Note: the PDK is modified. The flow below ran on IHP SG13G2 with a modified .lib file, in which the cells' delays, pin capacitances and power were randomly rescaled. The results are therefore not those of the original IHP SG13G2. The other PDK files (.lef, .gds, wire RC) are unchanged.

--- src/rtl/branch_pred_ctrl.sv ---
// Branch predictor (2-bit saturating BHT) with misprediction flush/redirect sequencing
// and branch/mispredict statistics counters.
module branch_pred_ctrl #(
  parameter int unsigned BITS      = 32,
  parameter int unsigned BHT_IDX_W = 6,
  parameter int unsigned CNT_W     = 16
) (
  input  logic             clk,
  input  logic             rst,
  input  logic [BITS-1:0]  IF_PC,
  input  logic             IF_IS_BRANCH,
  output logic             PRED_TAKEN,
  input  logic             EX_VALID,
  input  logic             EX_IS_BRANCH,
  input  logic [BITS-1:0]  EX_PC,
  input  logic             EX_PRED_TAKEN,
  input  logic             EX_BRANCH,
  input  logic [BITS-1:0]  EX_TARGET,
  input  logic             STALL,
  output logic             FLUSH,
  output logic             REDIRECT_VALID,
  output logic [BITS-1:0]  REDIRECT_PC,
  output logic [CNT_W-1:0] BR_CNT,
  output logic [CNT_W-1:0] MISPRED_CNT
);

  localparam int unsigned BHT_DEPTH = 1 << BHT_IDX_W;

  typedef enum logic [1:0] {
    IDLE    = 2'd0,
    RECOVER = 2'd1,
    DRAIN   = 2'd2
  } state_t;

  state_t                 state_q;
  state_t                 state_d;
  logic                   flush_d;
  logic                   redirect_valid_d;
  logic                   res;
  logic                   mis;
  logic [BITS-1:0]        fix_pc;
  logic [1:0]             bht_q [BHT_DEPTH];
  logic [BHT_IDX_W-1:0]   if_idx;
  logic [BHT_IDX_W-1:0]   ex_idx;
  logic                   unused_if_pc;

  assign if_idx       = IF_PC[BHT_IDX_W+1:2];
  assign ex_idx       = EX_PC[BHT_IDX_W+1:2];
  assign unused_if_pc = ^{IF_PC[BITS-1:BHT_IDX_W+2], IF_PC[1:0]};

  // Lookup reads registered table state only, so a same-cycle update is not visible.
  assign PRED_TAKEN = IF_IS_BRANCH & bht_q[if_idx][1];

  // Next-state and registered-output decode.
  always_comb begin
    state_d          = state_q;
    res              = 1'b0;
    mis              = 1'b0;
    fix_pc           = EX_BRANCH ? EX_TARGET : EX_PC + BITS'(4);
    unique case (state_q)
      IDLE: begin
        res = EX_VALID & EX_IS_BRANCH & ~STALL;
        mis = res & (EX_BRANCH != EX_PRED_TAKEN);
        if (mis) begin
          state_d = RECOVER;
        end
      end
      RECOVER: state_d = DRAIN;
      DRAIN:   state_d = IDLE;
      default: state_d = IDLE;
    endcase
    flush_d          = (state_d != IDLE);
    redirect_valid_d = (state_d == RECOVER);
  end

  // State, recovery outputs and statistics.
  always_ff @(posedge clk) begin
    if (rst) begin
      state_q        <= IDLE;
      FLUSH          <= 1'b0;
      REDIRECT_VALID <= 1'b0;
      REDIRECT_PC    <= '0;
      BR_CNT         <= '0;
      MISPRED_CNT    <= '0;
    end else begin
      state_q        <= state_d;
      FLUSH          <= flush_d;
      REDIRECT_VALID <= redirect_valid_d;
      if (mis) begin
        REDIRECT_PC <= fix_pc;
      end
      if (res && !(&BR_CNT)) begin
        BR_CNT <= BR_CNT + CNT_W'(1);
      end
      if (mis && !(&MISPRED_CNT)) begin
        MISPRED_CNT <= MISPRED_CNT + CNT_W'(1);
      end
    end
  end

  // Saturating 2-bit counter update at the resolving branch's index.
  always_ff @(posedge clk) begin
    if (rst) begin
      for (int i = 0; i < BHT_DEPTH; i++) begin
        bht_q[i] <= 2'b01;
      end
    end else if (res) begin
      if (EX_BRANCH && (bht_q[ex_idx] != 2'b11)) begin
        bht_q[ex_idx] <= bht_q[ex_idx] + 2'd1;
      end else if (!EX_BRANCH && (bht_q[ex_idx] != 2'b00)) begin
        bht_q[ex_idx] <= bht_q[ex_idx] - 2'd1;
      end
    end
  end

endmodule
--- config.mk ---
export PLATFORM = ihp-sg13g2
export DESIGN_NAME = branch_pred_ctrl
export DESIGN_NICKNAME = d
export VERILOG_FILES = /design/src/rtl/branch_pred_ctrl.sv
export SDC_FILE = /design/constraint.sdc
export NUM_CORES = 1
export LEC_CHECK = 0
export BUFFER_PORTS_ARGS = -buffer_cell sg13g2_buf_2
export CELL_PAD_IN_SITES_DETAIL_PLACEMENT = 1
export CELL_PAD_IN_SITES_GLOBAL_PLACEMENT = 1
export CORE_MARGIN = 30
export CORE_UTILIZATION = 30
export CTS_CLUSTER_DIAMETER = 30
export CTS_CLUSTER_SIZE = 8
export DETAILED_ROUTE_END_ITERATION = 7
export HOLD_SLACK_MARGIN = 0.06
export LIB_FILES = /design/modified/sg13g2_stdcell_typ_1p20V_25C.lib
export PLACE_DENSITY = 0.63
export SYNTH_ARGS = -nofsm -noshare
export SYNTH_HDL_FRONTEND = slang
export SYNTH_SLANG_ARGS = --single-unit
--- constraint.sdc ---
create_clock -name clk -period 1.1 [get_ports clk]
set_input_delay 0.11 -clock clk [delete_from_list [all_inputs] [get_ports clk]]
set_output_delay 0.11 -clock clk [all_outputs]
set_load 0.05 [all_outputs]
--- ihp-sg13g2_excerpts/config.mk ---
# Excerpt of ihp-sg13g2/config.mk
# The design's config.mk overrides what is set with ?=.
export DONT_USE_CELLS += \
sg13g2_lgcp_1 \
sg13g2_sighold \
sg13g2_slgcp_1 \
sg13g2_dfrbp_2
export IO_PLACER_V ?= Metal2
export IO_PLACER_H ?= Metal3
export MIN_ROUTING_LAYER    ?= Metal2
export MAX_ROUTING_LAYER    ?= Metal5
--- ihp-sg13g2_excerpts/tech.lef ---
# Excerpt of ihp-sg13g2/lef/sg13g2_tech.lef
LAYER Metal1
  TYPE ROUTING ;
  DIRECTION HORIZONTAL ;
  PITCH 0.42 ;
  WIDTH 0.16 ;
END Metal1
LAYER Metal2
  TYPE ROUTING ;
  DIRECTION VERTICAL ;
  PITCH 0.48 ;
  WIDTH 0.20 ;
END Metal2
LAYER Metal3
  TYPE ROUTING ;
  DIRECTION HORIZONTAL ;
  PITCH 0.42 ;
  WIDTH 0.20 ;
END Metal3
LAYER Metal4
  TYPE ROUTING ;
  DIRECTION VERTICAL ;
  PITCH 0.48 ;
  WIDTH 0.20 ;
END Metal4
LAYER Metal5
  TYPE ROUTING ;
  DIRECTION HORIZONTAL ;
  PITCH 0.42 ;
  WIDTH 0.20 ;
END Metal5
# Excerpt of ihp-sg13g2/lef/sg13g2_stdcell.lef
SITE CoreSite
  CLASS CORE ;
  SIZE 0.48 BY 3.78 ;
END CoreSite
--- ihp-sg13g2_excerpts/setRC.tcl ---
# Excerpt of ihp-sg13g2/setRC.tcl
# Resistance in kohm and capacitance in pF, per um of wire. Final timing uses extracted values instead.
set_layer_rc -layer Metal2 -resistance 2.53519E-03 -capacitance 1.69121E-04
set_layer_rc -layer Metal3 -resistance 1.54329E-03 -capacitance 1.82832E-04
set_layer_rc -layer Metal4 -resistance 6.31424E-04 -capacitance 1.66454E-04
set_layer_rc -layer Metal5 -resistance 6.84051E-04 -capacitance 8.57431E-05
set_wire_rc -signal -resistance 2.07259E-03 -capacitance 1.73072E-04
set_wire_rc -clock -resistance 2.48603E-03 -capacitance 1.44812E-04
--- ihp-sg13g2_excerpts/modified/cells.lib ---
/* modified .lib (not the original values) */
/* An excerpt, not the whole library; the values are the modified ones that the flow read. Cells:
   for some kinds of gate, the type with the most instances after synthesis of run 1. It also covers
   part of the worst setup path after layout of run 1. Some of that path's arcs have their delay
   table, with only the index points near the path's slews and loads. Of an arc's conditions, only
   those that set its delay on the path are kept. Further tables are examples, with their first few
   index points only. Other cells, attributes and tables are omitted. */
/* /design/modified/sg13g2_stdcell_typ_1p20V_25C.lib (modified) */
library (sg13g2_stdcell_typ_1p20V_25C) {
  delay_model : table_lookup;
  capacitive_load_unit (1,pf);
  leakage_power_unit : "1pW";
  time_unit : "1ns";
  voltage_unit : "1V";
  nom_voltage : 1.2;
  power_lut_template (POWER_7x7ds1) {
    variable_1 : input_transition_time;
    variable_2 : total_output_net_capacitance;
  }
  lu_table_template (TIMING_DELAY_7x7ds1) {
    variable_1 : input_net_transition;
    variable_2 : total_output_net_capacitance;
  }
  power_lut_template (passive_POWER_7x1ds1) {
    variable_1 : input_transition_time;
  }
  cell (sg13g2_a21oi_1) {
    area : 9.072;
    cell_leakage_power : 82.4234;
    pin (Y) {
      direction : "output";
      function : "!((A1*A2)+B1)";
      max_capacitance : 0.3;
    }
    pin (A1) {
      direction : "input";
      capacitance : 0.00247141;
    }
    pin (A2) {
      direction : "input";
      capacitance : 0.00250058;
    }
    pin (B1) {
      direction : "input";
      capacitance : 0.0023602;
    }
  }
  cell (sg13g2_a221oi_1) {
    area : 14.5152;
    pin (Y) {
      direction : "output";
      function : "!((A1*A2)+(B1*B2)+C1)";
      max_capacitance : 0.3;
      timing () {
        related_pin : "A2";
        timing_sense : negative_unate;
        timing_type : combinational;
        when : "(A1 * B1 * !B2 * !C1)";
        cell_rise (TIMING_DELAY_7x7ds1) {
          index_1 ("0.0186, 0.0966");
          index_2 ("0.001, 0.0234, 0.039");
          values ( \
            "0.123366, 0.33101, 0.473729", \
            "0.154844, 0.363795, 0.50673" \
          );
        }
      }
    }
    pin (A1) {
      direction : "input";
      capacitance : 0.00243257;
    }
    pin (A2) {
      direction : "input";
      capacitance : 0.00246203;
    }
    pin (B1) {
      direction : "input";
      capacitance : 0.00239811;
    }
    pin (B2) {
      direction : "input";
      capacitance : 0.00247688;
    }
    pin (C1) {
      direction : "input";
      capacitance : 0.00234184;
    }
  }
  cell (sg13g2_and2_1) {
    area : 9.072;
    cell_leakage_power : 170.636;
    pin (X) {
      direction : "output";
      function : "(A*B)";
      max_capacitance : 0.3;
    }
    pin (A) {
      direction : "input";
      capacitance : 0.00236458;
    }
    pin (B) {
      direction : "input";
      capacitance : 0.00235859;
    }
  }
  cell (sg13g2_and3_2) {
    area : 12.7008;
    pin (X) {
      direction : "output";
      function : "(A*B*C)";
      max_capacitance : 0.6;
      timing () {
        related_pin : "B";
        timing_sense : positive_unate;
        timing_type : combinational;
        cell_rise (TIMING_DELAY_7x7ds1) {
          index_1 ("0.0186, 0.0966");
          index_2 ("0.001, 0.0468");
          values ( \
            "0.121094, 0.210044", \
            "0.153584, 0.242931" \
          );
        }
      }
    }
    pin (A) {
      direction : "input";
      capacitance : 0.00237565;
    }
    pin (B) {
      direction : "input";
      capacitance : 0.00234728;
    }
    pin (C) {
      direction : "input";
      capacitance : 0.00235089;
    }
  }
  cell (sg13g2_buf_1) {
    area : 7.2576;
    cell_leakage_power : 68.3965;
    pin (X) {
      direction : "output";
      function : "A";
      max_capacitance : 0.3;
    }
    pin (A) {
      direction : "input";
      capacitance : 0.00210495;
    }
  }
  cell (sg13g2_buf_4) {
    area : 14.5152;
    pin (X) {
      direction : "output";
      function : "A";
      max_capacitance : 1.2;
      timing () {
        related_pin : "A";
        timing_sense : positive_unate;
        timing_type : combinational;
        cell_fall (TIMING_DELAY_7x7ds1) {
          index_1 ("0.0186, 0.0966");
          index_2 ("0.001, 0.0936");
          values ( \
            "0.0387157, 0.0785205", \
            "0.061904, 0.102334" \
          );
        }
      }
    }
    pin (A) {
      direction : "input";
      capacitance : 0.003443;
    }
  }
  cell (sg13g2_dfrbpq_1) {
    area : 48.9888;
    cell_leakage_power : 352.256;
    pin (Q) {
      direction : "output";
      function : "IQ";
      max_capacitance : 0.3;
      timing () {
        related_pin : "CLK";
        timing_sense : non_unate;
        timing_type : rising_edge;
        cell_fall (TIMING_DELAY_7x7ds1) {
          index_1 ("0.0186, 0.0966");
          index_2 ("0.001, 0.0234, 0.039");
          values ( \
            "0.0863996, 0.117106, 0.136489", \
            "0.107461, 0.138238, 0.157698" \
          );
        }
      }
    }
    pin (CLK) {
      direction : "input";
      capacitance : 0.00318513;
      internal_power () {
        rise_power (passive_POWER_7x1ds1) {
          index_1 ("0.0186, 0.0966, 0.174");
          values ( \
            "0.0167911, 0.016204, 0.0162441" \
          );
        }
      }
    }
    pin (D) {
      direction : "input";
      capacitance : 0.00163256;
    }
    pin (RESET_B) {
      direction : "input";
      capacitance : 0.00584966;
    }
    ff (IQ,IQN) {
      clear : "RESET_B'";
      clocked_on : "CLK";
      next_state : "D";
    }
  }
  cell (sg13g2_inv_1) {
    area : 5.4432;
    cell_leakage_power : 55.4428;
    pin (Y) {
      direction : "output";
      function : "!(A)";
      max_capacitance : 0.3;
      timing () {
        related_pin : "A";
        timing_sense : negative_unate;
        timing_type : combinational;
        cell_rise (TIMING_DELAY_7x7ds1) {
          index_1 ("0.0186, 0.0966, 0.174");
          index_2 ("0.001, 0.0234");
          values ( \
            "0.0135727, 0.056032", \
            "0.02629, 0.0840701", \
            "0.0326431, 0.10628" \
          );
        }
      }
    }
    pin (A) {
      direction : "input";
      capacitance : 0.00355564;
    }
  }
  cell (sg13g2_mux2_1) {
    area : 18.144;
    cell_leakage_power : 172.437;
    pin (X) {
      direction : "output";
      function : "(!S*A0)+(S*A1)";
      max_capacitance : 0.3;
      timing () {
        related_pin : "A0";
        timing_sense : positive_unate;
        timing_type : combinational;
        cell_fall (TIMING_DELAY_7x7ds1) {
          index_1 ("0.0186, 0.0966");
          index_2 ("0.001, 0.0234, 0.039");
          values ( \
            "0.0709453, 0.12528, 0.152638", \
            "0.0940116, 0.149142, 0.176637" \
          );
        }
      }
      internal_power () {
        related_pin : "S";
        rise_power (POWER_7x7ds1) {
          index_1 ("0.0186, 0.0966, 0.174");
          index_2 ("0.001, 0.0234");
          values ( \
            "0.0159751, 0.016645", \
            "0.0158144, 0.0164502", \
            "0.0157594, 0.0162707" \
          );
        }
      }
    }
    pin (A0) {
      direction : "input";
      capacitance : 0.00330885;
    }
    pin (A1) {
      direction : "input";
      capacitance : 0.00343269;
    }
    pin (S) {
      direction : "input";
      capacitance : 0.00600987;
    }
  }
  cell (sg13g2_nand3_1) {
    area : 9.072;
    cell_leakage_power : 76.7226;
    pin (Y) {
      direction : "output";
      function : "!(A*B*C)";
      max_capacitance : 0.3;
      timing () {
        related_pin : "A";
        timing_sense : negative_unate;
        timing_type : combinational;
        cell_rise (TIMING_DELAY_7x7ds1) {
          index_1 ("0.0186, 0.0966");
          index_2 ("0.001, 0.0234");
          values ( \
            "0.0212634, 0.0741914", \
            "0.0409142, 0.109865" \
          );
        }
      }
      internal_power () {
        related_pin : "C";
        rise_power (POWER_7x7ds1) {
          index_1 ("0.0186, 0.0966");
          index_2 ("0.001, 0.0234");
          values ( \
            "0.00267763, 0.0026912", \
            "0.00243591, 0.00256972" \
          );
        }
      }
    }
    pin (A) {
      direction : "input";
      capacitance : 0.00279338;
    }
    pin (B) {
      direction : "input";
      capacitance : 0.00291921;
    }
    pin (C) {
      direction : "input";
      capacitance : 0.00288979;
    }
  }
  cell (sg13g2_nor3_1) {
    area : 9.072;
    cell_leakage_power : 77.0181;
    pin (Y) {
      direction : "output";
      function : "!(A+B+C)";
      max_capacitance : 0.3;
    }
    pin (A) {
      direction : "input";
      capacitance : 0.00304109;
    }
    pin (B) {
      direction : "input";
      capacitance : 0.00305248;
    }
    pin (C) {
      direction : "input";
      capacitance : 0.00292775;
    }
  }
  cell (sg13g2_nor4_1) {
    area : 10.8864;
    pin (Y) {
      direction : "output";
      function : "!(A+B+C+D)";
      max_capacitance : 0.3;
      timing () {
        related_pin : "D";
        timing_sense : negative_unate;
        timing_type : combinational;
        cell_fall (TIMING_DELAY_7x7ds1) {
          index_1 ("0.0186, 0.0966, 0.174");
          index_2 ("0.001, 0.0234, 0.039");
          values ( \
            "0.0188354, 0.0567832, 0.0824212", \
            "0.0378457, 0.0914144, 0.119073", \
            "0.0479114, 0.117492, 0.149779" \
          );
        }
      }
    }
    pin (A) {
      direction : "input";
      capacitance : 0.00301662;
    }
    pin (B) {
      direction : "input";
      capacitance : 0.00303303;
    }
    pin (C) {
      direction : "input";
      capacitance : 0.00300205;
    }
    pin (D) {
      direction : "input";
      capacitance : 0.00286092;
    }
  }
  cell (sg13g2_o21ai_1) {
    area : 9.072;
    cell_leakage_power : 108.91;
    pin (Y) {
      direction : "output";
      function : "!((A1+A2)*B1)";
      max_capacitance : 0.3;
      timing () {
        related_pin : "A1";
        timing_sense : negative_unate;
        timing_type : combinational;
        cell_rise (TIMING_DELAY_7x7ds1) {
          index_1 ("0.0186, 0.0966, 0.174");
          index_2 ("0.001, 0.0234");
          values ( \
            "0.0367628, 0.122995", \
            "0.0524416, 0.140818", \
            "0.0626362, 0.156071" \
          );
        }
      }
    }
    pin (A1) {
      direction : "input";
      capacitance : 0.00296696;
    }
    pin (A2) {
      direction : "input";
      capacitance : 0.00293973;
    }
    pin (B1) {
      direction : "input";
      capacitance : 0.00282447;
    }
  }
  cell (sg13g2_or2_1) {
    area : 9.072;
    cell_leakage_power : 97.6607;
    pin (X) {
      direction : "output";
      function : "(A+B)";
      max_capacitance : 0.3;
      timing () {
        related_pin : "A";
        timing_sense : positive_unate;
        timing_type : combinational;
        cell_rise (TIMING_DELAY_7x7ds1) {
          index_1 ("0.0186, 0.0966, 0.174");
          index_2 ("0.001, 0.0234");
          values ( \
            "0.057494, 0.124788", \
            "0.095401, 0.163229", \
            "0.119847, 0.188561" \
          );
        }
      }
    }
    pin (A) {
      direction : "input";
      capacitance : 0.00293781;
    }
    pin (B) {
      direction : "input";
      capacitance : 0.00273357;
    }
  }
  cell (sg13g2_tiehi) {
    area : 7.2576;
    cell_leakage_power : 49.3562;
    pin (L_HI) {
      direction : "output";
      function : "1";
    }
  }
  cell (sg13g2_xor2_1) {
    area : 14.5152;
    cell_leakage_power : 223.629;
    pin (X) {
      direction : "output";
      function : "(A^B)";
      max_capacitance : 0.3;
      timing () {
        related_pin : "A";
        timing_sense : non_unate;
        timing_type : combinational;
        cell_rise (TIMING_DELAY_7x7ds1) {
          index_1 ("0.0186, 0.0966, 0.174");
          index_2 ("0.001, 0.0234, 0.039");
          values ( \
            "0.035823, 0.116307, 0.17143", \
            "0.0532772, 0.136498, 0.1918", \
            "0.0639585, 0.153494, 0.20926" \
          );
        }
      }
    }
    pin (A) {
      direction : "input";
      capacitance : 0.00677942;
    }
    pin (B) {
      direction : "input";
      capacitance : 0.00606002;
    }
  }
}
The following results are with the modified .lib, not the original.
; After elaboration in Yosys (flattened, before gate mapping)
; Memories as Yosys holds them, arrays and structs flattened.
; Index checks and enable logic that the tools add are counted.
[classes]
n_addsub = 5
eq_ne = 4
mux = 20
n_bitwise = 6
n_reduce_logical = 13
[ops]
columns = cell, n
row1 = "adder 16 x 1 -> 16 bit, second input constant", 2
row2 = "adder 32 x 3 -> 32 bit, second input constant", 1
row3 = two-way mux 32 bit, 1
row4 = AND reduction 16 bit, 2
row5 = two-way mux 1 bit, 14
row6 = two-way mux 2 bit, 3
row7 = two-way mux 6 bit, 1
row8 = bitwise AND 1 bit, 4
row9 = "== test 2 x 1 -> 1 bit, second input constant", 2
row10 = logical AND 1 bit, 4
row11 = one-hot mux 2 bit (2 select lines), 1
row12 = nonzero test 2 bit, 2
row13 = logical NOT 1 bit, 3
row14 = "adder 2 x 1 -> 2 bit, second input constant", 1
row15 = logical NOT 2 bit, 1
row16 = "!= test 2 bit, second input constant", 1
row17 = OR reduction 2 bit, 1
row18 = "subtractor 2 x 1 -> 2 bit, second input constant", 1
row19 = != test 1 bit, 1
row20 = NOT 1 bit, 1
row21 = bitwise OR 1 bit, 1
[word_totals]
register_bits = 68
mem_bits_rw = 128
in_bits = 104
wordCells = 55
mem_count = 1
[memory_table]
columns = name, words, word_bits, read_ports, rd_ports_with_merged_regs, write_ports, line_no
row1 = bht_q, 64, 2, 2, 0, 64, 42  ; logic [1:0] bht_q [BHT_DEPTH];

; Logic depth before layout (Yosys ltp)
; Gate-level depths: netlist of run 1.
; An unclocked memory read counts as a cell.
[logic_depth]
depth_word = 11
ltp_mapped = 14
depth_no_buf = 8

; Worst setup path after synthesis of run 1
; Ideal clock, no wire load.
[synth_path]
kind = input to output
startpoint = input IF_PC[4]
endpoint = output PRED_TAKEN
arrival_ps = 1122
t_required_ps = 990
setup_slack_ps = -132
cell_stages = 6
path_buffers = 2
cell_sequence = buf_1 -> buf_1 -> mux4_1 -> mux4_1 -> mux4_1 -> and2_1
[synth_via]
elab_chain_len = 2
[synth_rtl]
columns = item, line_no
row1 = from (decl), 10  ; input logic [BITS-1:0] IF_PC,
row2 = memory read (64 x 2 bit), -
row3 = bitwise AND 1 bit, 52  ; assign PRED_TAKEN = IF_IS_BRANCH & bht_q[if_idx][1];
row4 = to (decl), 12  ; output logic PRED_TAKEN,
; Every way passes these cells.

; Use of the excerpt's cells after synthesis of run 1
[synth_cells_by_type]
columns = cell_type, n, area_um2
row1 = dfrbpq_1, 195, 9552.8
row2 = mux2_1, 163, 2957.5
row3 = nand3_1, 90, 816.5
row4 = nor3_1, 84, 762.0
row5 = buf_1, 75, 544.3
row6 = or2_1, 69, 626.0
row7 = a21oi_1, 32, 290.3
row8 = xor2_1, 29, 420.9
row9 = o21ai_1, 26, 235.9
row10 = inv_1, 19, 103.4
row11 = buf_4, 9, 130.6
row12 = nor4_1, 9, 98.0
row13 = and2_1, 8, 72.6
row14 = a221oi_1, 7, 101.6
row15 = tiehi, 1, 7.3
row16 = types not in the excerpt (18), 392, 5032.7
row17 = all cells, 1208, 21752.4

; Worst setup path after layout of run 1, arc by arc
; Loads are pin plus wire capacitance. Wire resistance can move a delay away from a plain table lookup.
[layout_path_start]
kind = register to register
launch_clk_at_ns = 0.2153
[layout_path_arcs]
columns = cell_type, pins, edges, input_wire_delay_ns, input_transition_ns, fanout, output_load_pF, cell_delay_ns, t_out_ns
row1 = dfrbpq_1, CLK to Q, rise to fall, 0.0000, 0.0168, 2, 0.0099, 0.0980, 0.3134
row2 = mux2_1, A0 to X, fall to fall, 0.0001, 0.0219, 1, 0.0171, 0.1107, 0.4242
row3 = nor2_1, B to Y, fall to rise, 0.0005, 0.0558, 1, 0.0072, 0.0626, 0.4873
row4 = nor4_1, D to Y, rise to fall, 0.0001, 0.0594, 1, 0.0100, 0.0473, 0.5347
row5 = a221oi_1, A2 to Y, fall to rise, 0.0002, 0.0406, 1, 0.0057, 0.1760, 0.7109
row6 = buf_1, A to X, rise to rise, 0.0000, 0.1429, 2, 0.0060, 0.0684, 0.7793
row7 = and3_2, B to X, rise to rise, 0.0000, 0.0235, 3, 0.0112, 0.1429, 0.9223
row8 = nand3_1, C to Y, rise to fall, 0.0001, 0.0509, 2, 0.0074, 0.0892, 1.0115
row9 = buf_2, A to X, fall to fall, 0.0000, 0.0830, 1, 0.0147, 0.0679, 1.0795
row10 = buf_8, A to X, fall to fall, 0.0003, 0.0224, 7, 0.0769, 0.0558, 1.1356
row11 = buf_4, A to X, fall to fall, 0.0010, 0.0271, 1, 0.0092, 0.0448, 1.1814
row12 = buf_8, A to X, fall to fall, 0.0001, 0.0139, 2, 0.0127, 0.0402, 1.2217
row13 = nand3_1, A to Y, fall to rise, 0.0002, 0.0125, 1, 0.0044, 0.0275, 1.2494
row14 = buf_4, A to X, rise to rise, 0.0000, 0.0323, 2, 0.0174, 0.0567, 1.3061
row15 = mux2_1, S to X, rise to fall, 0.0001, 0.0212, 1, 0.0032, 0.1068, 1.4130
[layout_path_end]
arrival_ns = 1.4131
t_required_ns = 1.2537
setup_slack_ns = -0.1593

The following results are with the modified .lib, not the original.
==> results of run 1 <==
## per-layer routing
metal / GRT usage [%] / wire length [µm] / vias up
Metal5: 0 / 1 / -
Metal1: - / - / 5718
Metal3: 11.3 / 26300 / 125
Metal4: 0.294 / 1140 / 2
Metal2: 17.8 / 33500 / 4973
## area by class of cell
type / count / area share [%]
multi-input combinational: 871 / 35.5
sequential: 195 / 31.3
tie: 195 / 4.63
timing repair buffer: 631 / 23.2
inverter: 19 / 0.338
clock buffer: 52 / 5.06
## logic make-up after synthesis
logic type / Yosys count / synth area share (%)
simple gates: 535 / 21.6
mux: 203 / 20.6
flops: 195 / 43.9
buf+inv: 141 / 6.70
compound gates: 83 / 3.83
xor+xnor: 50 / 3.34
other cells: 1 / 0.0334
## power breakdown
| part | internal (mW) | switching [mW] |
|---|---|---|
| Clock | 6.97 | 2.43 |
| Combinational | 1.47 | 0.945 |
| Sequential | 14.2 | 0.0203 |
## stage by stage
step | setup WS, ps | cells | hold slack [ps] | utilization, % | TNS [ps]
finish | -159 | 1963 | 101 | 42.4 | -15670
global placement | -455 | 1808 | 148 | 37.2 | -54540
CTS | -119 | 1934 | 63.2 | 41.3 | -11390
floorplan | -40.6 | 1402 | 138 | - | -5030
detailed placement | -486 | 1808 | 161 | 37.2 | -60470
global route | -238 | 1963 | 73.9 | 42.4 | -25640
## flip-flops by register name, summed over array words and instances, names as in the netlist
name         cells
BR_CNT          16
FLUSH            1
MISPRED_CNT     16
REDIRECT_PC     32
bht_q          128
state_q          2
## cells in the final DEF (no fill, tap or decap), types with 40 or more instances in the layout
| cell type | Yosys | final |
|---|---|---|
| nor2b_1 | 71 | 71 |
| dfrbpq_1 | 195 | 189 |
| or2_1 | 69 | 69 |
| buf_4 | 9 | 51 |
| buf_2 | 18 | 199 |
| tiehi | 1 | 195 |
| nor3_1 | 84 | 83 |
| nand2_1 | 66 | 62 |
| mux4_1 | 40 | 40 |
| nor2_1 | 76 | 71 |
| nand3_1 | 90 | 90 |
| mux2_1 | 163 | 160 |
| buf_1 | 75 | 284 |
| buf_8 | 18 | 83 |
## critical path: stages, from the launching register on
cell and delay [ps]:
dfrbpq_1 100, mux2_1 110, nor2_1 60, nor4_1 50, a221oi_1 180, buf_1 70, and3_2 140, nand3_1 90
buf_2 70, buf_8 60, buf_4 40, buf_8 40, nand3_1 30, buf_4 60, mux2_1 110
## what timing repair did
| action | in CTS | in global routing |
|---|---|---|
| hold endpoints to repair | 27 | 0 |
| setup buffers | 43 | 37 |
| hold buffers | 32 | 0 |
| pin swaps | 42 | 48 |
| resized for setup | 56 | 57 |
| setup endpoints to repair | 141 | 146 |
## how the worst max path moves through the flow
stage	start	end	slack [ps]	cells after the start
2_1_floorplan	EX_PC[2]	bht_q[0][1]	-40	12
3_3_place_gp	EX_PC[2]	bht_q[20][1]	-450	18
3_5_place_dp	EX_PC[2]	bht_q[21][1]	-490	15
4_1_cts	bht_q[43][1]	PRED_TAKEN	-120	8
5_1_grt	bht_q[41][0]	bht_q[31][1]	-240	13
6_report	bht_q[41][0]	bht_q[11][1]	-160	14
==> metrics.md, run 1 <==
| Metric | Value |
|---|---|
| IO Count | 171 |
| Fin area | 0.0306 mm² |
| Ratio of cells with drive above 1 in the final layout | 20.4% |
| Slew headroom | 92.7% |
| Final Hold Fails | 0 |
| Unrepaired setup endpoints after global routing | true |
| Final WL | 61,000 µm |
| Largest cells by area after synthesis | dfrbpq_1 44%, mux2_1 14%, mux4_1 7.0% |
| Starting Density | 30.2% |
| R2r endpoint | bht_q[11][1] |
| P&R area growth vs syn | 40.5% |
| GRT Overall Usage | 7.17% |
| Final Power | 26.1 mW |
| Clock transition at the registers of the reported paths | 20 ps |
| Post-synthesis sequential area ratio | 43.9% |
| Initial antenna violation count | 0 |
| Synth Warn # | 1 |
| Total global routing overflow | 0 |
| Die Wd | 329 µm |
| I/O Buffers | 144 |
| Critical R2R Launch | bht_q[41][0] |
| Core ar. | 0.0721 mm² |
| Top FF cell, synth | dfrbpq_1 |
| DRT iter0 DRCs | 463 |
| Most frequent cell after synthesis | dfrbpq_1 |
| Root buffer cell | buf_8 |
| Slew @ Worst Pin | 182 ps |
| Fill count | 4,977 |
| Critical Path RT | 1250 ps |
| Clock tree buffer depth | 3 |
| Avg Inst Size Synth | 18.0 µm² |
| Final Slew Violations | 0 |
| Pin count of the biggest net entering global routing | 17 |
| Leak pwr | 2170 nW |
| Max Fclk | 794 MHz |
| WHS Endpoint | REDIRECT_PC[31] |
| Vias in the first global route | 11,800 |
| Max cap viols | 0 |
| Final setup fails | 129 |
| GPL Wtd Cong | 0.540 |
| Placement Cell Area | 0.0268 mm² |
| DRC | 0 |
| Reg2Reg Setup Slack | -160 ps |
| Vias per inst | 5.51 |
| Max-fanout violation count | 1 |
| Tap Cells | 0 |
| Synth cell types | 33 |
| Maximum vdd drop | 19.9 mV |
| First-pass GRT wire length | 88,500 µm |
| Final min period | 1260 ps |
| Hold Crit Class | in2reg |
| DPL Wire Length | 47,300 µm |
| Multi-input gate area | 0.0109 mm² |
| Area fraction of the dominant cell type after synthesis | 43.9% |
| Cells on worst reg2reg path | 14 |
| H-tree depth | 5 |
| Clk Latency, worst-skew pair | 220 ps |
| Status | finished with violations |
| Drt pass-1 iters | 4 |
| Row cnt | 71 |
| Die area | 0.108 mm² |
| CTS Buf Count | 49 |
| Most frequent cells after synthesis | 195 x dfrbpq_1, 163 x mux2_1, 90 x nand3_1 |
| P per Cell Area | 852 mW/mm² |
| CTS tree | done |
| Failing checks | max-fanout violations, negative setup slack |
| Critical Path Source Type | flip-flop |
| Routed Antenna Nets | 0 |
| Synthesized cell area | 0.0218 mm² |
| CTS Sinks | 195 |
| ANT cells | 0 |
| #FFs+latches synth | 195 |
| WP data arrival | 1410 ps |
| Vias | 10,800 |
| CP max FO | 7 |
| Area occupied by registers | 0.00956 mm² |
| Hold Path Depth | 5 |
| Final WS setup | -159 ps |
| Syn Inst Count | 1,208 |
| Wire per inst | 31.1 µm |
| Tcrit/Tclk final | 114% |
| Min-Delay Startpoint | EX_PC[31] |
| Critical path type | reg2reg |
| Number of nets in the layout | 2,066 |
| Post-synth top area cell | dfrbpq_1 |
| Die extent in y | 329 µm |
| Clock Skew | 6.00 ps |
| CP endpoint kind | flip-flop |
Power figures use the tool's default switching activity.
==> run 2, diff against run 1 <==
--- a/config.mk
+++ b/config.mk
@@ -5,7 +5,6 @@
 export SDC_FILE = /design/constraint.sdc
 export NUM_CORES = 1
 export LEC_CHECK = 0
-export BUFFER_PORTS_ARGS = -buffer_cell sg13g2_buf_2
 export CELL_PAD_IN_SITES_DETAIL_PLACEMENT = 1
 export CELL_PAD_IN_SITES_GLOBAL_PLACEMENT = 1
 export CORE_MARGIN = 30
@@ -13,9 +12,11 @@
 export CTS_CLUSTER_DIAMETER = 30
 export CTS_CLUSTER_SIZE = 8
 export DETAILED_ROUTE_END_ITERATION = 7
+export DONT_BUFFER_PORTS = 1
+export GPL_TIMING_DRIVEN = 0
 export HOLD_SLACK_MARGIN = 0.06
 export LIB_FILES = /design/modified/sg13g2_stdcell_typ_1p20V_25C.lib
-export PLACE_DENSITY = 0.63
+export PLACE_DENSITY = 0.59
 export SYNTH_ARGS = -nofsm -noshare
 export SYNTH_HDL_FRONTEND = slang
 export SYNTH_SLANG_ARGS = --single-unit
The following results are with the modified .lib, not the original.
==> run 2 against run 1 <==
Compared with the run above:
- the flow still finishes with violations (max-fanout violations, negative setup slack)
- sequential power about the same
- flip-flop and latch count unchanged
- worst setup slack got worse by 29 ps
- critical path depth rose by 4
- combinational power increased by 5%
- sequential share of layout area increased by 1.4 points
- clock power is 0.6% lower
- clock skew hardly changed
- via count fell by 4.7%
- fmax is 2.3% lower
- routed wire length increased by 5.6%
==> metrics.md, run 2 (synthesized netlist as in run 1, its figures left out) <==
| Metric | Value |
|---|---|
| CTS Buf Count | 49 |
| Status | finished with violations |
| Root buffer cell | buf_8 |
| Clock share of power | 35.7% |
| DPL Wire Length | 48,300 µm |
| Unrepaired setup endpoints after global routing | true |
| P_sw | 3.39 mW |
| Drt pass-1 iters | 4 |
| CP endpoint kind | flip-flop |
| Routed Antenna Nets | 0 |
| Clk Latency, worst-skew pair | 220 ps |
| Routed length on Metal3 | 28,900 µm |
| Starting Density | 30.2% |
| Initial antenna violation count | 0 |
| Die extent in y | 329 µm |
| Die Wd | 329 µm |
| Row cnt | 71 |
| Final Slew Violations | 0 |
| Max-fanout violation count | 1 |
| Final WS setup | -189 ps |
| Largest reg by FF count | bht_q |
| Slew @ Worst Pin | 299 ps |
| Clock tree buffer depth | 3 |
| H-tree depth | 5 |
| Clock transition at the registers of the reported paths | 20 ps |
| R2r endpoint | bht_q[52][1] |
| Clock Skew | 6.14 ps |
| WP data arrival | 1440 ps |
| Setup crit end | bht_q[52][1] |
| P&R area growth vs syn | 34.5% |
| Share of total power in combinational logic | 9.6% |
| Final Hold Fails | 0 |
| Final setup fails | 129 |
| Final Power | 26.2 mW |
| Hold WS | 92.0 ps |
| Flop pwr share | 54.7% |
| Core ar. | 0.0721 mm² |
| Cells on worst reg2reg path | 15 |
| DRT iter0 DRCs | 493 |
| Critical Path Source Type | input port |
| Vias | 10,300 |
| Crit. Startpoint | EX_PC[6] |
| GPL Wtd Cong | 0.537 |
| Ratio of cells with drive above 1 in the final layout | 17.0% |
| Die area | 0.108 mm² |
| DP Cell Count | 1,495 |
| CTS tree | done |
| Failing checks | max-fanout violations, negative setup slack |
| Critical R2R Launch | bht_q[5][1] |
| IO Count | 171 |
| Wire per inst | 37.4 µm |
| Tap Cells | 0 |
| Top flop regs | bht_q (128), REDIRECT_PC (32) |
| Final min period | 1290 ps |
| Critical Path RT | 1250 ps |
| CP max FO | 8 |
| Critical path type | in2reg |
| Final WL | 64,400 µm |
| Max cap viols | 0 |
| Max reg flops | 128 |
| Vias in the first global route | 10,800 |
| Hold Crit Class | in2reg |
| Switching part of the total | 13.0% |
| P per Cell Area | 895 mW/mm² |
| Commonest non-fill, non-tap cells in the layout | 195 x tiehi, 182 x dfrbpq_1, 163 x mux2_1, 146 x buf_1, 90 x nand3_1 |
| Tcrit/Tclk final | 117% |
| Maximum vdd drop | 34.6 mV |
| First-pass GRT wire length | 90,500 µm |
| Final core utilization | 40.6% |
| ANT cells | 0 |
| Number of nets in the layout | 1,822 |
| Internal | 22.8 mW |
| I/O Buffers | 0 |
| Vias per inst | 6.00 |
| Commonest non-fill, non-tap cell in the layout | tiehi |
| Pre-CTS setup slack | -1100 ps |
| CTS Sinks | 195 |
| GRT Overall Usage | 7.56% |
| WL Metal4 | 1200 µm |
| Max Fclk | 776 MHz |
| Total global routing overflow | 0 |
| DRC | 0 |
| Slew headroom | 88.1% |
| Pin count of the biggest net entering global routing | 17 |
| Non-filler cells, final | 1,719 |
| Leak pwr | 2260 nW |
| Wire length on Metal2 | 34,300 µm |
| Reg2Reg Setup Slack | -170 ps |
## run 2: changes by cell type in the layout (fill, tap and decap cells not counted), moves of 4 or more
| cell | before | now |
|---|---|---|
| buf_16 | 34 | 51 |
| nor4_1 | 6 | 2 |
| buf_2 | 199 | 60 |
| dfrbpq_1 | 189 | 182 |
| dfrbpq_2 | 6 | 13 |
| nor3_1 | 83 | 78 |
| nor4_2 | 3 | 7 |
| nor3_2 | 1 | 6 |
| dlygate4sd3_1 | 32 | 52 |
| buf_1 | 284 | 146 |
| buf_8 | 83 | 63 |
| buf_4 | 51 | 67 |
## run 2: layer usage
metal,share of wire (%),vias up,global-route usage [%]
Metal5,0.044,-,0
Metal4,1.9,2,0.0196
Metal2,53,4950,18.6
Metal3,45,138,12.2
Metal1,-,5224,-
## run 2: power groups by stage
| stage | logic [mW] | clock network [mW] | registers [mW] |
|---|---|---|---|
| floorplan | 1.13 | 0 | 14.4 |
| global placement | 1.45 | 0 | 14.4 |
| detailed placement | 1.60 | 0 | 14.4 |
| CTS | 2.15 | 9.45 | 14.3 |
| global route | 2.65 | 9.74 | 14.3 |
| finish | 2.53 | 9.34 | 14.3 |
## run 2: layout make-up
cell class,instances,area (µm²)
fillers,4859,42900
clock buffers,52,1550
repair buffers,266,3890
tie cells,195,1420
flip-flops and latches,195,9580
inverters,19,105
multi-input cells,871,10900
plain buffers,121,1790
## run 2: worst max-delay path, cell delays in order
cell and delay [ps]:
buf_2 70, buf_1 130, nand2b_1 80, buf_1 50, buf_1 100, inv_1 30, a221oi_1 120, buf_1 70
and3_1 120, buf_2 50, nand3_1 70, buf_4 60, buf_16 50, buf_16 40, buf_16 40, nand3_1 40
buf_4 60, mux2_1 110
## run 2: worst min-delay path by stage
| stage | start | to | slack [ps] | depth (start not counted) |
|---|---|---|---|---|
| 2_1_floorplan | state_q[1] | state_q[1] | 140 | 1 |
| 3_3_place_gp | state_q[1] | state_q[1] | 150 | 1 |
| 3_5_place_dp | state_q[1] | state_q[1] | 150 | 1 |
| 4_1_cts | EX_PC[19] | REDIRECT_PC[21] | 60 | 3 |
| 5_1_grt | EX_TARGET[4] | REDIRECT_PC[4] | 70 | 4 |
| 6_report | EX_PC[13] | REDIRECT_PC[13] | 90 | 4 |
## run 2: metrics by stage
step | TNS [ps] | area [µm²]
after floorplan | -5030 | 23200
after global placement | -69500 | 23200
after CTS | -21320 | 28300
after detailed placement | -155650 | 23900
after global routing | -27280 | 29300
final | -21450 | 29300
## run 2: what timing repair did
item,CTS,global route
hold buffers,52,0
pin swaps,68,29
setup buffers,78,44
endpoints found under the hold margin,32,0
resized for setup,150,80
setup endpoints to repair,163,163
